==> config.mk <==
export PLATFORM = asap7
export DESIGN_NAME = uart_rx_controller
export DESIGN_NICKNAME = d
export VERILOG_FILES = /design/src/rtl/uart_rx_pkg.sv /design/src/rtl/uart_rx_edge_bit_counter.sv /design/src/rtl/uart_rx_controller.sv
export SDC_FILE = /design/constraint.sdc
export NUM_CORES = 1
export LEC_CHECK = 0
export ABC_CLOCK_PERIOD_IN_PS = 180
export BUFFER_PORTS_ARGS = -buffer_cell BUFx2_ASAP7_75t_R
export CAP_MARGIN = 5
export CORE_MARGIN = 1.5
export CORE_UTILIZATION = 46
export CORNER = BC
export CTS_CLUSTER_DIAMETER = 5
export DETAILED_ROUTE_END_ITERATION = 6
export MAX_ROUTING_LAYER = M5
export PLACE_DENSITY = 0.81
export SLEW_MARGIN = 10
export SYNTH_ARGS = -nofsm -noshare
export SYNTH_HDL_FRONTEND = slang
export SYNTH_SLANG_ARGS = --single-unit
==> constraint.sdc <==
# times in ps, capacitances in fF
create_clock -name clock -period 180 [get_ports clock]
set_input_delay 9 -clock clock [delete_from_list [all_inputs] [get_ports clock]]
set_output_delay 9 -clock clock [all_outputs]
set_load 2 [all_outputs]
==> src/rtl/uart_rx_pkg.sv <==
// Shared types and strobe-offset helpers for the UART receive path.
package uart_rx_pkg;

  typedef enum logic [2:0] {
    IDLE,
    START,
    DATA,
    PARITY,
    STOP
  } rx_state_t;

  // The three majority samples straddle mid-bit; the check pulse follows right after.
  function automatic int SAMPLE_FIRST(input int prescale);
    return prescale / 2 - 1;
  endfunction

  function automatic int SAMPLE_LAST(input int prescale);
    return prescale / 2 + 1;
  endfunction

  function automatic int CHECK_EDGE(input int prescale);
    return prescale / 2 + 2;
  endfunction

endpackage

==> src/rtl/uart_rx_edge_bit_counter.sv <==
// Oversampling edge counter and data-bit index counter for the UART receiver.
module uart_rx_edge_bit_counter #(
  parameter int PRESCALE   = 8,
  parameter int DATA_WIDTH = 8
) (
  input  logic                          clock,
  input  logic                          reset,
  input  logic                          count_enable,
  input  logic                          bit_clear,
  input  logic                          bit_advance,
  output logic [$clog2(PRESCALE)-1:0]   edge_count,
  output logic [$clog2(DATA_WIDTH)-1:0] bit_index
);

  localparam int EW = $clog2(PRESCALE);
  localparam logic [EW-1:0] LAST_EDGE = EW'(PRESCALE - 1);

  // NOTE: sequential state uses non-blocking assignments so every register
  // samples the pre-edge values of its peers, independent of block ordering.
  always_ff @(posedge clock) begin
    if (reset) begin
      edge_count <= '0;
      bit_index  <= '0;
    end else begin
      // Explicit wrap keeps non-power-of-two prescales correct.
      if (!count_enable || edge_count == LAST_EDGE) edge_count <= '0;
      else                                          edge_count <= edge_count + 1'b1;

      if (bit_clear)        bit_index <= '0;
      else if (bit_advance) bit_index <= bit_index + 1'b1;
    end
  end

endmodule

==> src/rtl/uart_rx_controller.sv <==
// Frame sequencer for the UART receiver: start detection, per-bit strobes,
// frame accept/drop decisions.
module uart_rx_controller
  import uart_rx_pkg::*;
#(
  parameter int PRESCALE   = 8,
  parameter int DATA_WIDTH = 8
) (
  input  logic                          clock,
  input  logic                          reset,
  input  logic                          rx_in,
  input  logic                          parity_enable,
  input  logic                          glitch,
  input  logic                          parity_error,
  input  logic                          stop_error,
  output logic                          sample_enable,
  output logic                          start_check_enable,
  output logic                          deser_enable,
  output logic                          parity_check_enable,
  output logic                          stop_check_enable,
  output logic [$clog2(PRESCALE)-1:0]   edge_count,
  output logic [$clog2(DATA_WIDTH)-1:0] bit_index,
  output logic                          data_valid,
  output logic                          frame_error,
  output logic                          busy
);

  localparam int EW = $clog2(PRESCALE);
  localparam int BW = $clog2(DATA_WIDTH);
  localparam logic [EW-1:0] LAST_EDGE = EW'(PRESCALE - 1);
  localparam logic [EW-1:0] SAMPLE_LO = EW'(SAMPLE_FIRST(PRESCALE));
  localparam logic [EW-1:0] SAMPLE_HI = EW'(SAMPLE_LAST(PRESCALE));
  localparam logic [EW-1:0] CHECK_AT  = EW'(CHECK_EDGE(PRESCALE));
  localparam logic [BW-1:0] FINAL_BIT = BW'(DATA_WIDTH - 1);

  rx_state_t state;
  logic      parity_latched;
  logic      last_edge;
  logic      final_bit;
  logic      count_enable;
  logic      bit_clear;
  logic      bit_advance;
  logic      check_edge;

  assign last_edge = (edge_count == LAST_EDGE);
  assign final_bit = (bit_index == FINAL_BIT);

  // The detect cycle is edge 0 of the start bit, so counting starts on it.
  assign count_enable = (state != IDLE) || !rx_in;
  assign bit_clear    = (state != DATA) || (last_edge && final_bit);
  assign bit_advance  = (state == DATA) && last_edge && !final_bit;
  assign busy         = (state != IDLE);

  uart_rx_edge_bit_counter #(
    .PRESCALE   (PRESCALE),
    .DATA_WIDTH (DATA_WIDTH)
  ) u_counter (
    .clock        (clock),
    .reset        (reset),
    .count_enable (count_enable),
    .bit_clear    (bit_clear),
    .bit_advance  (bit_advance),
    .edge_count   (edge_count),
    .bit_index    (bit_index)
  );

  always_ff @(posedge clock) begin
    if (reset) begin
      state          <= IDLE;
      parity_latched <= 1'b0;
      data_valid     <= 1'b0;
      frame_error    <= 1'b0;
    end else begin
      data_valid  <= 1'b0;
      frame_error <= 1'b0;
      unique case (state)
        IDLE: begin
          if (!rx_in) begin
            state          <= START;
            parity_latched <= parity_enable;
          end
        end
        START: begin
          if (last_edge) state <= glitch ? IDLE : DATA;
        end
        DATA: begin
          if (last_edge && final_bit) state <= parity_latched ? PARITY : STOP;
        end
        PARITY: begin
          if (last_edge) begin
            if (parity_error) begin
              state       <= IDLE;
              frame_error <= 1'b1;
            end else begin
              state <= STOP;
            end
          end
        end
        STOP: begin
          if (last_edge) begin
            state       <= IDLE;
            data_valid  <= !stop_error;
            frame_error <= stop_error;
          end
        end
        default: state <= IDLE;
      endcase
    end
  end

  // NOTE: every output of this always_comb gets a default first, so no path
  // leaves a value unassigned and no latch is inferred.
  always_comb begin
    sample_enable       = 1'b0;
    start_check_enable  = 1'b0;
    deser_enable        = 1'b0;
    parity_check_enable = 1'b0;
    stop_check_enable   = 1'b0;
    check_edge          = (edge_count == CHECK_AT);
    if (state != IDLE) begin
      sample_enable = (edge_count >= SAMPLE_LO) && (edge_count <= SAMPLE_HI);
      unique case (state)
        START:   start_check_enable  = check_edge;
        DATA:    deser_enable        = check_edge;
        PARITY:  parity_check_enable = check_edge;
        STOP:    stop_check_enable   = check_edge;
        default: ;
      endcase
    end
  end

endmodule

==> reports/summary.txt <==
Outcome = finished clean
P_leak = 8.25 nW
Clock sinks = 12
WL per Instance = 1.34 um
WL M4 = 18 um
Peak VDD IR = 5.72 mV
H-tree depth = 1
Row cnt = 16
Fmax = 5750 MHz
Clock transition at path regs = 18 ps
Synth area leaders = DFFHQNx1 (37%), AND2x2 (10%), AND3x1 (9.1%)
Max incr delay on CP = 42 ps
Wire length on M3 = 90 um
Final #Nets = 121
DRC = 0
First-pass GRT wire length = 329 um
Boundary pin count = 21
Unrepaired setup endpoints after global routing = false
Number of port buffers = 20
Placed Cells = 137
Post-synth ARST share = 0%
Synth Instances = 82
Top FF cell, synth = DFFHQNx1
Clock latency on the worst-skew pair = 31 ps
Clock skew = 1.78 ps
WP data required = 171 ps
Post-DP HPWL = 159 um
Crit path DAT = 165 ps
CP cell instances = BUFx3 > INVx2 > AND3x2 > AND4x1 > BUFx2
WP buf/inv = 3
Max-cap viol count = 0
Initial drt markers = 21
WL final = 195 um
Core ar. = 19.6 sq um
Min-delay worst type = in -> reg
Yosys warns = 1
Final Non-Filler Cells = 145
Slowest cell on crit path = DFFHQNx1
Final core utilization = 65.6%
CTS tree = built
Slew Viols, Final = 0
Die area = 57.2 sq um
Slew Limit Headroom = 87.6%
CP Launch Type = flip-flop
Via count of the first global-routing pass = 829
Clock Tree Buf Depth = 2
Ratio of cells with drive above 1 in the final layout = 47.8%
# diodes = 0
Synth top area share = 36.5%
Detailed-router iteration count before antenna repair = 2
Sequential share of the synthesized area = 36.5%
Via-to-Cell Ratio = 5.62
CP max FO = 4
Die Y = 7.56 um
Total number of vias = 815
Mean Syn Cell Area = 0.117 sq um
Synth area leader = DFFHQNx1
Clock root cell = BUFx2
Largest net degree at the start of global routing = 9
DRT M2 WL = 70 um
Tot Pwr = 0.249 mW
Post-CTS setup buffers = 0
CP Capture Type = primary output
Syn Nets = 89
Layout filler cell count = 100
GPL Wtd Cong = 0.598
Seq cells post-synth = 12
Least-Margin Pin Slew = 39.7 ps
Die W = 7.56 um
Fin crit share = 96.5%
Area grow syn2layout = 34.1%
Final setup violation count = 0
Final min period = 174 ps
Overall Global Routing Usage = 5.74%
Fin. Hold Viols = 0
Count leader, synth = INVx1
Most instantiated cells after synthesis = INVx1 (18), DFFHQNx1 (12), AND2x2 (11), AND3x1 (10), OR3x1 (4)
Worst Setup Path Type = reg -> out
Cell variety after synth = 22
Power Dens Cells = 19400 mW/mm^2
Synth Cell Area = 9.58 sq um
Gr ovfl total = 0
Top delay family on crit path = simple AND/OR/NAND/NOR gates
Starting Density = 48.9%
TritonCTS buffer count = 3
Setup TNS = 0 ps
Final antenna-violating net count = 0
## worst min-delay path: stages
cell and delay, ps:
BUFx2 12, AOI22x1 8, OR3x1 12, INVx1 5
## power breakdown
group	total [mW]	switching, mW	internal (mW)
Combinational	0.0627	0.0316	0.0310
Sequential	0.114	0.00579	0.109
Clock	0.0716	0.0359	0.0358
## timing repair
item | CTS | global route
hold buffers | 4 | 0
endpoints found under the hold margin | 4 | 0
gates resized for setup | 0 | 3
setup endpoints to repair | 0 | 2
## final timing paths
kind | slack (ps) | to | from | cells past startpoint
min | 3 | frame_error$_SDFF_PP0_ | parity_error | 4
max | 6 | start_check_enable | u_counter.edge_count[1]$_SDFF_PP0_ | 5
min reg2reg | 48 | parity_latched$_SDFFE_PP0P_ | parity_latched$_SDFFE_PP0P_ | 2
max reg2reg | 16 | state[1]$_SDFFE_PP0P_ | u_counter.edge_count[2]$_SDFF_PP0_ | 6
## per-stage QoR
step | instance area (sq um) | worst slack (ps) | hold WS [ps]
after floorplan | 9.58 | -1.78 | 12.6
after global placement | 12.2 | 15.5 | 28.4
after detailed placement | 12.2 | 11.9 | 27.5
after CTS | 12.8 | 0.886 | 1.84
after global routing | 12.8 | 0.219 | 3.45
final | 12.8 | 6.22 | 3.27
## cell usage in the layout, fill, tap and decap left out
cell / synthesis / layout
AO22x1: 2 / 2
AND2x2: 11 / 11
XOR2x2: 1 / 1
AO21x1: 3 / 3
OR4x2: 1 / 1
OR3x1: 4 / 4
AOI22x1: 1 / 1
AOI21x1: 2 / 2
XNOR2x2: 1 / 1
AND3x1: 10 / 9
OA211x2: 2 / 2
INVx2: 0 / 2
BUFx2: 0 / 27
OA21x2: 2 / 2
OR4x1: 2 / 2
NOR2x1: 1 / 1
DFFHQNx1: 12 / 12
AOI211x1: 1 / 1
INVx1: 18 / 16
NAND2x1: 2 / 2
BUFx3: 0 / 4
AND4x1: 2 / 2
AND3x2: 1 / 2
OAI21x1: 2 / 2
BUFx4f: 0 / 1
## registers in the layout (all words and copies together) (netlist names)
signal                count
u_counter.edge_count      3
state                     3
parity_latched            1
data_valid                1
frame_error               1
u_counter.bit_index       3
## cells by family after synthesis
kind of cell | Yosys count | synth area share (%)
and+or+nand+nor | 34 | 32.1
buffers and inverters | 19 | 9.74
DFF | 12 | 36.5
AOI/OAI and AO/OA | 15 | 18.3
xor gates and xnor gates | 2 | 3.35
## routing by layer
| layer | global-route usage, % | part of all wire (%) | vias up |
|---|---|---|---|
| M7 | - | 0 | - |
| M5 | 3.04 | 8.2 | 0 |
| M6 | - | 0 | 0 |
| M1 | - | - | 334 |
| M2 | 8.01 | 36 | 411 |
| M3 | 8.76 | 46 | 51 |
| M4 | 1.85 | 9.2 | 19 |
## area by class of cell
class / count / area, sq um / share of cell area [%]
Clock buffer: 4 / 0.335 / 2.61
Sequential cell: 12 / 3.50 / 27.2
Inverter: 18 / 0.816 / 6.36
Tap cell: 32 / 0.933 / 7.26
Multi-Input combinational cell: 51 / 5.16 / 40.2
Timing Repair Buffer: 28 / 2.10 / 16.3
Power figures use the tool's default switching activity.
